<file path="config.mk">
export PLATFORM = asap7
export DESIGN_NAME = lsu_dmem_ctrl_flat
export DESIGN_NICKNAME = d
export VERILOG_FILES = /design/src/rtl/lsu_dmem_ctrl_if.sv /design/src/rtl/lsu_dmem_ctrl.sv /design/src/flat_wrapper.sv
export SDC_FILE = /design/constraint.sdc
export NUM_CORES = 1
export LEC_CHECK = 0
export ABC_AREA = 1
export BUFFER_PORTS_ARGS = -buffer_cell BUFx2_ASAP7_75t_R
export CAP_MARGIN = 20
export CORE_MARGIN = 3
export CORE_UTILIZATION = 56
export CORNER = TC
export CTS_CLUSTER_SIZE = 10
export DETAILED_ROUTE_END_ITERATION = 12
export PLACE_DENSITY = 0.83
export SYNTH_ARGS = -nofsm -noshare
export SYNTH_HDL_FRONTEND = slang
export SYNTH_SLANG_ARGS = --single-unit
</file>
<file path="constraint.sdc">
# times in ps, capacitances in fF
create_clock -name clk -period 350 [get_ports clk]
set_clock_uncertainty 20 [all_clocks]
set_input_delay 17.5 -clock clk [delete_from_list [all_inputs] [get_ports clk]]
set_output_delay 17.5 -clock clk [all_outputs]
set_load 2 [all_outputs]
</file>
<file path="src/rtl/lsu_dmem_ctrl_if.sv">
// CPU-side request/response and memory-side signals of the load/store unit.
// The _i/_o suffixes give the direction as seen from the load/store unit.
interface lsu_dmem_ctrl_if;
  // CPU request
  logic        req_i;
  logic        we_i;
  logic [1:0]  size_i;
  logic        sgn_i;
  logic [31:0] addr_i;
  logic [31:0] wd_i;
  // CPU response
  logic [31:0] rd_o;
  logic        busy_o;
  logic        done_o;
  logic        err_o;
  // Data memory side
  logic [31:0] mem_addr_o;
  logic        mem_rw_o;
  logic [31:0] mem_wd_o;
  logic [31:0] mem_rd_i;

  // Environment view: drives requests and memory read data.
  modport master (
    output req_i, we_i, size_i, sgn_i, addr_i, wd_i, mem_rd_i,
    input  rd_o, busy_o, done_o, err_o, mem_addr_o, mem_rw_o, mem_wd_o
  );

  // Load/store unit view.
  modport slave (
    input  req_i, we_i, size_i, sgn_i, addr_i, wd_i, mem_rd_i,
    output rd_o, busy_o, done_o, err_o, mem_addr_o, mem_rw_o, mem_wd_o
  );
endinterface

</file>
<file path="src/rtl/lsu_dmem_ctrl.sv">
// Load/store unit for a word-addressed data memory. Byte/half/word loads
// with little-endian lane select and sign/zero extension; sub-word stores
// by read-modify-write. Misaligned, reserved-size and out-of-range requests
// finish in one cycle with ERR and never touch memory.
module lsu_dmem_ctrl #(
  parameter int unsigned ADDR_LIMIT = 1024
) (
  input  logic clk,
  input  logic rst_n,
  lsu_dmem_ctrl_if.slave bus
);

  typedef enum logic [2:0] {
    S_IDLE   = 3'd0,
    S_LOAD   = 3'd1,
    S_RMW_RD = 3'd2,
    S_WRITE  = 3'd3,
    S_FIN    = 3'd4
  } state_t;

  localparam logic [1:0] SZ_BYTE = 2'b00;
  localparam logic [1:0] SZ_HALF = 2'b01;
  localparam logic [1:0] SZ_WORD = 2'b10;

  state_t      state_q, state_d;
  logic [1:0]  size_q, size_d;
  logic        sgn_q, sgn_d;
  logic [1:0]  off_q, off_d;       // byte offset within the word
  logic [15:0] wd_q, wd_d;         // only the sub-word part is needed after accept
  logic        err_q, err_d;
  logic [31:0] rd_q, rd_d;
  logic [31:0] mem_addr_q, mem_addr_d;
  logic [31:0] mem_wd_q, mem_wd_d;

  logic        accept;
  logic        req_bad;
  logic [7:0]  lane_b;
  logic [15:0] lane_h;
  logic [31:0] load_val;
  logic [31:0] merged;

  // A request is only sampled when the unit is not busy.
  assign accept = bus.req_i && ((state_q == S_IDLE) || (state_q == S_FIN));

  // Reject reserved size, misalignment and out-of-range addresses.
  always_comb begin
    req_bad = 1'b0;
    if (bus.size_i == 2'b11)                            req_bad = 1'b1;
    if ((bus.size_i == SZ_HALF) && bus.addr_i[0])       req_bad = 1'b1;
    if ((bus.size_i == SZ_WORD) && (bus.addr_i[1:0] != 2'b00)) req_bad = 1'b1;
    if (bus.addr_i >= ADDR_LIMIT)                       req_bad = 1'b1;
  end

  // State register.
  always_ff @(posedge clk or negedge rst_n) begin
    if (!rst_n) state_q <= S_IDLE;
    else        state_q <= state_d;
  end

  // Next-state logic; the path of an accepted request is decided at accept.
  always_comb begin
    state_d = state_q;
    case (state_q)
      S_IDLE, S_FIN: begin
        if (accept) begin
          if (req_bad)                    state_d = S_FIN;
          else if (!bus.we_i)             state_d = S_LOAD;
          else if (bus.size_i == SZ_WORD) state_d = S_WRITE;
          else                            state_d = S_RMW_RD;
        end else begin
          state_d = S_IDLE;
        end
      end
      S_LOAD:   state_d = S_FIN;
      S_RMW_RD: state_d = S_WRITE;
      S_WRITE:  state_d = S_FIN;
      default:  state_d = S_IDLE;
    endcase
  end

  // State-decoded outputs.
  always_comb begin
    bus.busy_o   = (state_q == S_LOAD) || (state_q == S_RMW_RD) || (state_q == S_WRITE);
    bus.done_o   = (state_q == S_FIN);
    bus.mem_rw_o = (state_q == S_WRITE);
  end

  // Little-endian lane selection and extension of the memory read word.
  always_comb begin
    case (off_q)
      2'd0:    lane_b = bus.mem_rd_i[7:0];
      2'd1:    lane_b = bus.mem_rd_i[15:8];
      2'd2:    lane_b = bus.mem_rd_i[23:16];
      default: lane_b = bus.mem_rd_i[31:24];
    endcase
    lane_h = off_q[1] ? bus.mem_rd_i[31:16] : bus.mem_rd_i[15:0];
    case (size_q)
      SZ_BYTE: load_val = {{24{sgn_q & lane_b[7]}}, lane_b};
      SZ_HALF: load_val = {{16{sgn_q & lane_h[15]}}, lane_h};
      default: load_val = bus.mem_rd_i;
    endcase
  end

  // Read word with the target byte/half lane replaced by store data.
  always_comb begin
    merged = bus.mem_rd_i;
    if (size_q == SZ_BYTE) begin
      case (off_q)
        2'd0:    merged[7:0]   = wd_q[7:0];
        2'd1:    merged[15:8]  = wd_q[7:0];
        2'd2:    merged[23:16] = wd_q[7:0];
        default: merged[31:24] = wd_q[7:0];
      endcase
    end else if (off_q[1]) begin
      merged[31:16] = wd_q;
    end else begin
      merged[15:0] = wd_q;
    end
  end

  // Datapath next-state: latch request at accept, capture load/merge data.
  always_comb begin
    size_d     = size_q;
    sgn_d      = sgn_q;
    off_d      = off_q;
    wd_d       = wd_q;
    err_d      = err_q;
    rd_d       = rd_q;
    mem_addr_d = mem_addr_q;
    mem_wd_d   = mem_wd_q;
    if (accept) begin
      size_d     = bus.size_i;
      sgn_d      = bus.sgn_i;
      off_d      = bus.addr_i[1:0];
      wd_d       = bus.wd_i[15:0];
      err_d      = req_bad;
      mem_addr_d = {bus.addr_i[31:2], 2'b00};
      if (bus.we_i && (bus.size_i == SZ_WORD)) mem_wd_d = bus.wd_i;
    end else if (state_q == S_FIN) begin
      err_d = 1'b0;
    end
    if (state_q == S_LOAD)   rd_d     = load_val;
    if (state_q == S_RMW_RD) mem_wd_d = merged;
  end

  // Datapath registers.
  always_ff @(posedge clk or negedge rst_n) begin
    if (!rst_n) begin
      size_q     <= 2'b00;
      sgn_q      <= 1'b0;
      off_q      <= 2'b00;
      wd_q       <= 16'h0;
      err_q      <= 1'b0;
      rd_q       <= 32'h0;
      mem_addr_q <= 32'h0;
      mem_wd_q   <= 32'h0;
    end else begin
      size_q     <= size_d;
      sgn_q      <= sgn_d;
      off_q      <= off_d;
      wd_q       <= wd_d;
      err_q      <= err_d;
      rd_q       <= rd_d;
      mem_addr_q <= mem_addr_d;
      mem_wd_q   <= mem_wd_d;
    end
  end

  assign bus.rd_o       = rd_q;
  assign bus.err_o      = err_q;
  assign bus.mem_addr_o = mem_addr_q;
  assign bus.mem_wd_o   = mem_wd_q;

endmodule

</file>
<file path="src/flat_wrapper.sv">
// flat-port wrapper written by rule: the top's interface ports become plain ports
module lsu_dmem_ctrl_flat 
#(
  parameter int unsigned ADDR_LIMIT = 1024
)
  (clk, rst_n, bus_req_i, bus_we_i, bus_size_i, bus_sgn_i, bus_addr_i, bus_wd_i, bus_mem_rd_i, bus_rd_o, bus_busy_o, bus_done_o, bus_err_o, bus_mem_addr_o, bus_mem_rw_o, bus_mem_wd_o);
  lsu_dmem_ctrl_if bus_i ();
  input  logic clk;
  input  logic rst_n;
  input wire logic [$bits(bus_i.req_i)-1:0] bus_req_i;
  input wire logic [$bits(bus_i.we_i)-1:0] bus_we_i;
  input wire logic [$bits(bus_i.size_i)-1:0] bus_size_i;
  input wire logic [$bits(bus_i.sgn_i)-1:0] bus_sgn_i;
  input wire logic [$bits(bus_i.addr_i)-1:0] bus_addr_i;
  input wire logic [$bits(bus_i.wd_i)-1:0] bus_wd_i;
  input wire logic [$bits(bus_i.mem_rd_i)-1:0] bus_mem_rd_i;
  output wire logic [$bits(bus_i.rd_o)-1:0] bus_rd_o;
  output wire logic [$bits(bus_i.busy_o)-1:0] bus_busy_o;
  output wire logic [$bits(bus_i.done_o)-1:0] bus_done_o;
  output wire logic [$bits(bus_i.err_o)-1:0] bus_err_o;
  output wire logic [$bits(bus_i.mem_addr_o)-1:0] bus_mem_addr_o;
  output wire logic [$bits(bus_i.mem_rw_o)-1:0] bus_mem_rw_o;
  output wire logic [$bits(bus_i.mem_wd_o)-1:0] bus_mem_wd_o;
  assign bus_i.req_i = bus_req_i;
  assign bus_i.we_i = bus_we_i;
  assign bus_i.size_i = bus_size_i;
  assign bus_i.sgn_i = bus_sgn_i;
  assign bus_i.addr_i = bus_addr_i;
  assign bus_i.wd_i = bus_wd_i;
  assign bus_i.mem_rd_i = bus_mem_rd_i;
  assign bus_rd_o = bus_i.rd_o;
  assign bus_busy_o = bus_i.busy_o;
  assign bus_done_o = bus_i.done_o;
  assign bus_err_o = bus_i.err_o;
  assign bus_mem_addr_o = bus_i.mem_addr_o;
  assign bus_mem_rw_o = bus_i.mem_rw_o;
  assign bus_mem_wd_o = bus_i.mem_wd_o;
  lsu_dmem_ctrl #(.ADDR_LIMIT(ADDR_LIMIT)) u_core (.clk(clk), .rst_n(rst_n), .bus(bus_i));
endmodule
</file>
# Word level (Yosys, flattened, before mapping)

Index checks and enable logic that the tools add are counted.

Bitwise gates (word level): 2
Equal/unequal tests: 10
Reduce and logical (&&, ||, !) cells: 18
Order comparisons: 1
Multiplexer cells: 24

Operators with widths:

| operator                                                                 | count |
|---|---|
| 32-bit 2-to-1 mux                                                        | 4 |
| 32-bit case mux with 2 select lines                                      | 1 |
| 16-bit 2-to-1 mux                                                        | 3 |
| 32-bit by 11-bit >= comparator with 1-bit output (second input constant) | 1 |
| 8-bit 2-to-1 mux                                                         | 4 |
| 8-bit case mux with 3 select lines                                       | 1 |
| 3-bit 2-to-1 mux                                                         | 3 |
| 3-bit case mux with 3 select lines                                       | 1 |
| 2-bit nonzero test                                                       | 4 |
| 1-bit 2-to-1 mux                                                         | 7 |
| 2-bit by 1-bit == test with 1-bit output (second input constant)         | 3 |
| 2-bit == test (second input constant)                                    | 3 |
| 3-bit by 2-bit == test with 1-bit output (second input constant)         | 2 |
| 1-bit logical AND                                                        | 4 |
| 2-bit logical NOT                                                        | 2 |
| 2-bit OR reduction                                                       | 2 |
| 3-bit by 1-bit == test with 1-bit output (second input constant)         | 1 |
| 3-bit == test (second input constant)                                    | 1 |
| 3-bit logical NOT                                                        | 1 |
| 1-bit logical OR                                                         | 3 |
| 3-bit OR reduction                                                       | 1 |
| 1-bit AND                                                                | 2 |
| 2-bit AND reduction                                                      | 1 |

Word-level logic and storage cells: 64
Output and inout bits: 100
Register bits after elaboration: 119
Input port bits: 103

# Logic depth before layout (Yosys ltp)

Gate-level depths: netlist of run 1.

Word-level depth: 8
Depth in mapped cells: 8
Depth with buffers taken out: 7

# Worst setup path after synthesis of run 1

Ideal clock, no wire load.

Path type: reg-to-reg
Start: register u_core.off_q[0]
End: register u_core.rd_q[21], in the netlist u_core.bus.rd_o[21]
Stages on the path, launching flop included: 9
Clock period less this slack: 284.2 ps
Data arrival time: 240.2 ps
Setup slack: 65.8 ps
Data required time: 306.0 ps
Cell sequence: DFFASRHQNx1 -> BUFx6f -> INVx2 -> NAND2x1 -> OAI21x1 -> AOI21x1 -> AOI21x1 -> BUFx6f -> AOI21x1

Cells in the longest elaborated chain, start to end: 4
Elaborated cells between the ends (all ways): 6
Those cells by class: 2 x eq/ne; 2 x mux; 1 x bitwise; 1 x reduce/logical

Ends and longest elaborated chain:

| what                                    | line                 | RTL |
|---|---|---|
| start: declaration                      | lsu_dmem_ctrl.sv:28  | `logic [1:0] off_q, off_d;` |
| start signal: assignment                | lsu_dmem_ctrl.sv:151 | `off_q <= 2'b00;` |
| start signal: assignment                | lsu_dmem_ctrl.sv:160 | `off_q <= off_d;` |
| 2-bit == test (tied with other cells)   | lsu_dmem_ctrl.sv:90  | `case (off_q)` |
| 8-bit case mux with 3 select lines (*)  | lsu_dmem_ctrl.sv:90  |  |
| 1-bit AND (*)                           | lsu_dmem_ctrl.sv:98  | `SZ_BYTE: load_val = {{24{sgn_q & lane_b[7]}}, lane_b};` |
| 32-bit case mux with 2 select lines (*) | lsu_dmem_ctrl.sv:97  | `case (size_q)` |
| end signal: assignment                  | lsu_dmem_ctrl.sv:163 | `rd_q <= rd_d;` |
| end: declaration                        | lsu_dmem_ctrl.sv:31  | `logic [31:0] rd_q, rd_d;` |

Every way passes the cells marked *; elsewhere a longest branch is shown, timed or not.
A chain may end at the register's enable or synchronous reset.

# Final worst setup path of run 1

Start: register u_core.state_q[1]
End: register u_core.wd_q[7]

Cells in the longest elaborated chain, start to end: 3
Elaborated cells between the ends (all ways): 4
Those cells by class: 1 x eq/ne; 3 x reduce/logical

Ends and longest elaborated chain:

| what                                                      | line                 | RTL |
|---|---|---|
| start: declaration                                        | lsu_dmem_ctrl.sv:25  | `state_t state_q, state_d;` |
| start signal: assignment                                  | lsu_dmem_ctrl.sv:57  | `else state_q <= state_d;` |
| 3-bit == test / 3-bit logical NOT (equally long branches) | lsu_dmem_ctrl.sv:43  | `assign accept = bus.req_i && ((state_q == S_IDLE) \|\| (state_q == S_FIN));` |
| 1-bit logical OR (*)                                      | lsu_dmem_ctrl.sv:43  |  |
| 1-bit logical AND (*)                                     | lsu_dmem_ctrl.sv:43  |  |
| end signal: assignment                                    | lsu_dmem_ctrl.sv:161 | `wd_q <= wd_d;` |
| end: declaration                                          | lsu_dmem_ctrl.sv:29  | `logic [15:0] wd_q, wd_d;` |

Marks and branches as above.

==> out/metrics.yaml, run 1 <==
synth:
  synth_top_area_share_pct: 39.72
  ys_warn_count: 1
  synth_top_cell_by_area: "DFFASRHQNx1"
  syn_inst: 896
  synth_common_cells: "INVx1 (156), NOR2x1 (151), DFFASRHQNx1 (119)"
  synth.top_cells.by_area: "DFFASRHQNx1 (40%), NOR2x1 (12%), AOI21x1 (10%)"
  ys.flop_type: "DFFASRHQNx1"
  avgSynthCellArea_um2: 0.1267
  synth-seq-cells: 119
  seq_area_frac_synth_pct: 39.72
  yosysUniqueCellTypes: 25
  yosysMostFrequentCell: "INVx1"
  synth_area_um2: 113.6
  async_flop_share_pct: 100.0
sta:
  finalSetupViolations: 11
  post-route-period-util_pct: 102.9
  whs_ps: -0.1606
  clock.fmax_mhz: 2777
  hold_viol: 1
  finalMaxSlewViolations: 0
  min_period_ps: 360.1
  setup_slack_ps: -10.12
  slew_headroom_pct: 30.61
  worstMarginPinSlew_ps: 222.1
global_route:
  grt_pass1_vias: 10136
  grt_start_max_net_pins: 106
  grt_usage_pct: 11.04
  gr-total-overflow: 0
  grt_first_pass_wirelength_um: 5716
finish:
  fillers: 595
  drive_above_1_share_pct: 45.74
  fin_util_pct: 87.95
  multi_input_comb_area_um2: 56.57
  num_antenna_cells: 0
  final_nets: 1745
  regArea_um2: 45.11
  area_delta_synth_final_pct: 51.46
route:
  wl_per_cell_um: 2.714
  drt_first_iter_violations: 400
  drc_errors: 0
  ant_nets: 0
  vias: 12450
  wl_um: 4769
  drt_pre_antenna_iters: 4
  viasPerCell: 7.086
setup_path:
  slowest_stage: "DFFASRHQNx1"
  critPathArrivalTime_ps: 408
  worstSetupPathDepth: 6
  path_class: "reg2reg"
  reg2reg_from: "u_core.state_q[1]"
  max_stage_delay_ps: 77
  worst-endpoint-required_ps: 398
  start_kind: "flop"
  end_kind: "flop"
  crit_path_frequent_cell: "NOR2x1"
  cp_max_fo: 105
  worstPathCellList: "NAND2x1, NOR2x1, BUFx10, NOR2x1, AO21x1, BUFx2"
  critPathTopFamily: "simple AND/OR/NAND/NOR gates"
  reg2regPathDepth: 6
  path_buf_inv: 2
  critPathLaunch: "u_core.state_q[1]"
cts:
  cts_root_buf: "BUFx4"
  cts_sinks: 119
  insertion_delay_ps: 87
  cts_tree: "built"
  clkTransAtPathRegs_ps: 17
  cts_setup_buffers: 0
  clock_path_buffers: 2
  cts.htree.levels: 4
  cts_buffers: 17
power:
  ir_worst_vdd_mv: 3.710
  power_density_nw_per_um2: 7483
  total_power_mw: 1.287
  leakagePower_nw: 135.4
min_path:
  worstHoldPathCells: 7
  hp-class: "in2reg"
  min_from: "bus_wd_i[26]"
placement:
  numPortBuffers: 200
  hpwl_um: 2539
  place_congestion: 0.5959
status:
  violations: "hold timing, setup timing"
  status: "finished, violations left"
floorplanning:
  io_pins: 203
  die_area_um2: 409.7
  start_util_pct: 58.07
  num_rows: 51
  coreArea_um2: 195.6
  die_h_um: 20.24
  fp.dieW_um: 20.24
run:
  cap_viol_max_count: 0
[power by group]
part	internal (mW)	switching, mW
Combinational	0.197	0.245
Sequential	0.368	0.0266
Clock	0.236	0.215
Total	0.800	0.487
[flip-flops by register name (all words and copies together), names as in the netlist]
register / flops
u_core.off_q: 2
u_core.wd_q: 16
u_core.sgn_q: 1
u_core.bus.mem_wd_o: 32
u_core.bus.rd_o: 32
u_core.bus.err_o: 1
u_core.size_q: 2
u_core.bus.mem_addr_o: 30
u_core.state_q: 3
[routing by layer]
metal	wire length, um	track usage (%)
M4	853	6.058
M6	4	0
M5	320	3.423
M7	9	0
M3	2394	22.78
M2	1186	21.51
[layout make-up]
class	count	area share, %
Sequential cell	119	26.23
Tap cell	102	1.729
Multi-Input combinational cell	558	32.89
Clock inverter	14	1.077
Tie cell	121	3.077
Clock buffer	18	2.077
Timing Repair Buffer	664	28.75
Inverter	161	4.171
[tightest hold or removal path, cell delays in order]
cell     delay (ps)
BUFx2            15
BUFx2            17
BUFx2            18
OAI21x1          10
BUFx2            18
AOI21x1           9
BUFx2            18
[timing repair]
item,CTS,global route
gates resized for setup,0,4
hold endpoints to repair,166,117
endpoints found under the setup margin,0,14
hold buffers,265,174
[kinds of logic after synthesis]
logic type	count (synthesis)	synth area share, %
AOI/OAI and AO/OA	314	30.76
DFF	119	39.72
buffers and inverters	217	10.44
and+or+nand+nor	244	19.00
other	2	0.07703
[cells in the final DEF, fill, tap and decap left out, drive strengths merged]
cell,n
NAND2,61
NOR2,151
AO22,5
AOI21,97
BUF,682
OAI21,64
TIEHI,119
AOI22,3
AO21,90
AND2,9
DFFASRHQN,119
OR3,12
OR2,1
AND3,10
AOI221,14
CKINVDC,2
OA21,39
TIELO,2
AOI211,2
INV,173
[worst paths after layout]
check	end	slack, ps
min in group asynchronous	u_core.bus.mem_wd_o[30]	14
worst min-delay path	u_core.bus.mem_wd_o[26]	-0.2
worst max register to register	u_core.wd_q[7]	-10
worst min register to register	u_core.bus.rd_o[15]	50
worst max-delay path	u_core.wd_q[7]	-10
max in group asynchronous	u_core.bus.mem_wd_o[10]	224
[through the flow]
step           setup TNS [ps]  worst slack [ps]  hold WS, ps  std cells  area (um2)
6_report               -41.04            -10.12      -0.1606       1757       172.0
5_1_grt                -22.74            -4.636      -0.5958       1757       172.0
3_5_place_dp                0             38.33        21.13       1286       134.5
3_3_place_gp                0             43.43        20.83       1286       134.5
2_1_floorplan               0             65.79       -23.66       1015       118.8
4_1_cts                     0             13.31       -58.03       1583       159.2
(Power assumes the default switching activity.)
==> run 2: changes to the inputs <==
clock period = 390 ps   (was 350 ps; I/O delays follow)
==> run 2 against run 1 <==
  * The run ends with hold timing unresolved
  * Core utilization fell by 2.2 points
  * Sequential power fell by 11%
  * Routed wire length decreased by 8.8%
  * Setup slack gained 19 ps
  * Fmax shrank 5.4%
  * Critical path depth increased by 1
  * Worst hold slack got worse by 0.47 ps
  * Sequential share of layout area rose by 0.69 points
  * Flip-flop and latch count unchanged
  * Clock-buffer cell count increased by 2
==> out/metrics.yaml, run 2 (synthesis results as in run 1) <==
cts:
  cts_root_buf: "BUFx4"
  clock_path_buffers: 2  # unchanged
  clkTransAtPathRegs_ps: 16  # about the same
  cts_sinks: 119  # unchanged
  ctsResizeCount: 0  # unchanged
  cts_setup_buffers: 0  # unchanged
  cts_buffers: 17  # unchanged
  cts_tree: "built"
  cts_hold_buf: 265  # unchanged
  insertion_delay_ps: 87  # about the same
  cts.htree.levels: 4  # unchanged
sta:
  finalSetupViolations: 0  # -11
  clock.fmax_mhz: 2626  # -5.4%
  setup_tns_ps: 0  # +41.04 ps
  setup_slack_ps: 9.208  # +19.33 ps
  worstMarginPinSlew_ps: 292.2  # +70.11 ps
  finalMaxSlewViolations: 0  # unchanged
  rsz0062_at_grt: "no"
  post-route-period-util_pct: 97.64  # -5.3 points
  slew_headroom_pct: 8.697  # -22 points
  min_period_ps: 380.8  # +20.67 ps
  whs_ps: -0.6277  # -0.4671 ps
  hold_viol: 2  # +1
setup_path:
  reg2regPathDepth: 7  # +1
  reg2reg_from: "u_core.state_q[1]"
  start_kind: "flop"
  r2r-end: "u_core.state_q[0]"
  worstSetupPathDepth: 7  # +1
  slowest_stage: "BUFx6f"
  end_kind: "flop"
  reg2reg_slack_ps: 9  # +19 ps
  cp_max_fo: 105  # unchanged
  critPathTopFamily: "buffers and inverters"
  max_stage_delay_ps: 77  # about the same
  worst-endpoint-required_ps: 437  # +39 ps
  path_class: "reg2reg"
  worstPathCellList: "NAND2x1, NOR2x1, BUFx6f, INVx1, AOI21x1, BUFx2, AO21x1"
  critPathArrivalTime_ps: 427  # +20 ps
  path_buf_inv: 3  # +1
placement:
  dpl.cell_count: 1285  # -0.078%
  numPortBuffers: 200  # unchanged
  place_congestion: 0.5800  # -2.7%
  hpwl_um: 2516  # -0.91%
  dp_slack_ps: 56.34  # +18.01 ps
power:
  leakagePower_nw: 130.5  # -3.6%
  combPwrFrac_pct: 33.5  # -0.8 points
  power.share.clock_pct: 35.4  # +0.4 points
  p_sw_share_pct: 36.28  # -1.5 points
  power.switching_uw: 412.1  # -15%
  power_density_nw_per_um2: 6777  # -9.4%
  power.internal_uw: 723.6  # -9.6%
  p_seq_share_pct: 31.1  # +0.4 points
  ir_worst_vdd_mv: 3.137  # -15%
global_route:
  grt_start_max_net_pins: 106  # unchanged
  gr-total-overflow: 0  # unchanged
  grt_usage_pct: 10.86  # -0.18 points
  grt_pass1_vias: 9847  # -2.9%
  grt_first_pass_wirelength_um: 5622  # -1.6%
floorplanning:
  io_pins: 203  # unchanged
  die_area_um2: 409.7  # unchanged
  coreArea_um2: 195.6  # unchanged
  fp.dieW_um: 20.24  # unchanged
  die_h_um: 20.24  # unchanged
  num_rows: 51  # unchanged
  start_util_pct: 58.07  # unchanged
route:
  vias: 11675  # -6.2%
  wl_per_cell_um: 2.551  # -6.0%
  ant_nets: 0  # unchanged
  drc_errors: 0  # unchanged
  drt_first_iter_violations: 276  # -31%
  drt_pre_antenna_iters: 4  # unchanged
  wl_um: 4347  # -8.8%
  viasPerCell: 6.852  # -3.3%
finish:
  layout_commonest_cell: "BUFx2"
  fillers: 698  # +17%
  multi_input_comb_area_um2: 56.51  # -0.10%
  drive_above_1_share_pct: 43.82  # -1.9 points
  fin_cells: 1704  # -3.0%
  num_antenna_cells: 0  # unchanged
  regArea_um2: 45.11  # unchanged
  area_delta_synth_final_pct: 47.59
  final_nets: 1692  # -3.0%
  final_cell_mix: "BUFx2 (586), INVx1 (155), NOR2x1 (151)"
  fin_util_pct: 85.71  # -2.2 points
status:
  status: "finished, violations left"
  violations: "hold timing"
min_path:
  hp-class: "in2reg"
  hold_end: "u_core.bus.rd_o[18]"
  min_from: "bus_mem_rd_i[18]"
  worstHoldPathCells: 6  # -1
run:
  cap_viol_max_count: 0  # unchanged
==> run 2: cell count changes in the layout (fill, tap and decap cells not counted), sizes merged <==
cell,delta
BUF,-51
CKINVDC,-1
INV,-1
==> run 2: power by group through the flow <==
| stage | logic [mW] | registers, mW | clock network, mW |
|---|---|---|---|
| 2_1_floorplan | 0.197 | 0.353 | 0 |
| 3_3_place_gp | 0.280 | 0.356 | 0 |
| 3_5_place_dp | 0.283 | 0.357 | 0 |
| 4_1_cts | 0.345 | 0.351 | 0.394 |
| 5_1_grt | 0.394 | 0.354 | 0.412 |
| 6_report | 0.381 | 0.353 | 0.402 |
==> run 2: how the worst max path moves through the flow <==
stage	slack, ps	end	startpoint
after floorplan	106	u_core.bus.rd_o[21]	u_core.off_q[0]
after global placement	56	u_core.bus.rd_o[23]	u_core.off_q[1]
after detailed placement	56	u_core.state_q[0]	u_core.state_q[1]
after CTS	25	u_core.bus.rd_o[7]	u_core.off_q[1]
after global routing	4	u_core.state_q[0]	u_core.state_q[1]
final	9	u_core.state_q[0]	u_core.state_q[1]
==> run 2: metrics by stage <==
stage | hold slack (ps) | total power, mW | cell area (um2)
final | -0.6277 | 1.136 | 167.6
after global routing | -2.804 | 1.160 | 167.6
after CTS | -55.45 | 1.090 | 158.7
after detailed placement | 24.52 | 0.6400 | 134.2
after global placement | 24.12 | 0.6360 | 133.9
after floorplan | -21.66 | 0.5497 | 118.8
==> run 2: final cells by class <==
class / instances / area share (%)
Clock buffer: 20 / 2.340
Clock inverter: 12 / 0.7916
Timing Repair Buffer: 611 / 27.04
Sequential cell: 119 / 26.91
Tap cell: 102 / 1.775
Inverter: 161 / 4.271
Multi-Input combinational cell: 558 / 33.72
Tie cell: 121 / 3.158
==> run 2: worst register-to-register path, delay by kind of cell (launching register included) <==
family | cells | stage delay, ps
flops | 1 | 76
simple gates | 2 | 54
compound gates | 2 | 45
buf+inv | 3 | 167
==> run 2: routing by layer <==
metal	part of all wire, %	routed length, um	global-route usage, %	vias up
M1	-	-	-	4119
M2	26	1138	21.76	6054
M3	50	2168	21.91	1324
M4	18	804	6.001	174
M5	5.4	235	3.326	4
M6	0	0	0	0
M7	0	0	0	-
==> run 3: changes to the inputs <==
CELL_PAD_IN_SITES_DETAIL_PLACEMENT = 0   (was unset)
CELL_PAD_IN_SITES_GLOBAL_PLACEMENT = 1   (was unset)
CORE_UTILIZATION = 43   (was 56)
CTS_CLUSTER_SIZE = unset   (was 10)
PLACE_DENSITY = unset   (was 0.83)
PLACE_DENSITY_LB_ADDON = 0.1   (was unset)
==> run 3 against run 2 <==
  * Sequential power down 1%
  * Power down 2.4%
  * Clock-buffer cell count down 1
  * Setup slack improved by 13 ps
  * Largest cell class unchanged
  * Critical endpoint unchanged
  * Design area up 1.1%
  * The flow now finishes without violations
  * Flip-flop and latch count unchanged
  * Fmax increased by 3.5%
  * Critical path type unchanged
  * Critical path depth is 1 higher
  * Core utilization fell by 20 points
==> out/metrics.yaml, run 3 (synthesis results as in run 1) <==
placement:
  hpwl_um: 2715  # +7.9%
  place_congestion: 0.5806  # +0.10%
  numPortBuffers: 200  # unchanged
  placed_cell_area_um2: 134.4  # +0.22%
  dp_slack_ps: 67.85  # +11.51 ps
finish:
  num_antenna_cells: 0  # unchanged
  drive_above_1_share_pct: 44.55  # +0.73 points
  stdcell_area_um2: 169.5  # +1.1%
  fin_util_pct: 65.68  # -20 points
  layout_commonest_cell: "BUFx2"
  final_nets: 1714  # +1.3%
  area_delta_synth_final_pct: 49.26
  final_cell_mix: "BUFx2 (610), INVx1 (155), NOR2x1 (151)"
sta:
  rsz0062_at_grt: "no"
  post-route-period-util_pct: 94.31  # -3.3 points
  clock.fmax_mhz: 2719  # +3.5%
  setup_slack_ps: 22.18  # +12.97 ps
  whs_ps: 0.5409  # +1.169 ps
  slew_headroom_pct: 52.92  # +44 points
  min_period_ps: 367.8  # -12.97 ps
  finalMaxSlewViolations: 0  # unchanged
  hold_viol: 0  # -2
  finalSetupViolations: 0  # unchanged
  setup_tns_ps: 0  # unchanged
  worstMarginPinSlew_ps: 150.7  # -141.5 ps
global_route:
  grt_first_pass_wirelength_um: 5432  # -3.4%
  grt_pass1_vias: 9480  # -3.7%
  grt_usage_pct: 8.658  # -2.2 points
  gr-total-overflow: 0  # unchanged
  grt_start_max_net_pins: 106  # unchanged
setup_path:
  crit_path_frequent_cell: "BUFx2"
  start_kind: "flop"
  path_buf_inv: 4  # +1
  worst-endpoint-required_ps: 439  # +3 ps
  worstPathCellList: "NAND2x1, NOR2x1, BUFx10, INVx1, AOI21x1, BUFx2, AO21x1, BUFx2"
  slowest_stage: "DFFASRHQNx1"
  critPathTopFamily: "buffers and inverters"
  path_class: "reg2reg"
  max_stage_delay_ps: 72  # -6 ps
  cp_max_fo: 105  # unchanged
  end_kind: "flop"
  critPathArrivalTime_ps: 417  # -10 ps
route:
  vias: 10755  # -7.9%
  drt_first_iter_violations: 200  # -28%
  wl_per_cell_um: 2.194  # -14%
  viasPerCell: 6.177  # -9.8%
  wl_um: 3819  # -12%
  drc_errors: 0  # unchanged
  drt_pre_antenna_iters: 4  # unchanged
  ant_nets: 0  # unchanged
floorplanning:
  fp.dieW_um: 22.25  # +9.9%
  die_h_um: 22.25  # +9.9%
  die_area_um2: 495.1  # +21%
  num_rows: 59  # +16%
  coreArea_um2: 258.1  # +32%
  io_pins: 203  # unchanged
  start_util_pct: 44.01  # -14 points
cts:
  clkTransAtPathRegs_ps: 15  # about the same
  cts_hold_buf: 267  # +0.75%
  insertion_delay_ps: 86  # about the same
  cts.htree.levels: 4  # unchanged
  cts_tree: "built"
  clock_path_buffers: 2  # unchanged
  ctsResizeCount: 0  # unchanged
  cts_root_buf: "BUFx4"
  cts_buffers: 17  # unchanged
  cts_setup_buffers: 0  # unchanged
  cts_sinks: 119  # unchanged
power:
  power.switching_uw: 392.9  # -4.7%
  leakagePower_nw: 132.3  # +1.4%
  p_sw_share_pct: 35.43  # -0.85 points
  power.internal_uw: 715.8  # -1.1%
  combPwrFrac_pct: 33.2  # -0.3 points
  ir_worst_vdd_mv: 3.205  # +2.2%
  power_density_nw_per_um2: 6541  # -3.5%
  power.share.clock_pct: 35.3  # about the same
  p_seq_share_pct: 31.5  # +0.4 points
status:
  status: "finished, final reports clean"
run:
  cap_viol_max_count: 0  # unchanged
min_path:
  hp-class: "in2reg"
==> run 3: final cells by class <==
class | count | area (um2)
fillers | 1428 | 88.56
multi-input cells | 558 | 56.51
repair buffers | 633 | 46.89
flip-flops and latches | 119 | 45.11
inverters | 161 | 7.159
tie cells | 121 | 5.293
clock buffers | 19 | 3.747
well taps | 118 | 3.441
clock inverters | 12 | 1.356
==> run 3: power groups by stage <==
stage / clock network [mW] / registers, mW / logic, mW
2_1_floorplan: 0 / 0.353 / 0.197
3_3_place_gp: 0 / 0.356 / 0.283
3_5_place_dp: 0 / 0.356 / 0.284
4_1_cts: 0.394 / 0.350 / 0.346
5_1_grt: 0.405 / 0.351 / 0.389
6_report: 0.391 / 0.349 / 0.368
==> run 3: worst min-delay path, cell delays in order <==
cell     delay, ps
BUFx2           15
BUFx2           17
BUFx2           17
INVx1           17
OA21x2          26
AOI21x1          9
==> run 3: final timing paths <==
check	startpoint	endpoint	slack (ps)	cells after the start
setup / recovery	u_core.state_q[1]	u_core.state_q[0]	22	8
hold / removal	bus_mem_rd_i[16]	u_core.bus.rd_o[16]	0.5	6
setup reg to reg	u_core.state_q[1]	u_core.state_q[0]	22	8
hold reg to reg	u_core.bus.rd_o[19]	u_core.bus.rd_o[19]	49	3
max in group asynchronous	rst_n	u_core.bus.mem_addr_o[7]	233	7
min in group asynchronous	rst_n	u_core.bus.rd_o[4]	2	6
==> run 3: metal layers <==
metal | vias up | wire length [um] | GRT usage [%]
M1 | 4162 | - | -
M2 | 5801 | 1295 | 17.71
M3 | 656 | 1803 | 16.31
M4 | 128 | 504 | 4.885
M5 | 4 | 216 | 3.664
M6 | 4 | 0 | 0
M7 | - | 0 | 0
==> run 3: metrics by stage <==
step	power, mW	cells
final	1.109	1741
after global routing	1.145	1741
after CTS	1.089	1597
after detailed placement	0.6401	1299
after global placement	0.6389	1299
after floorplan	0.5497	1015
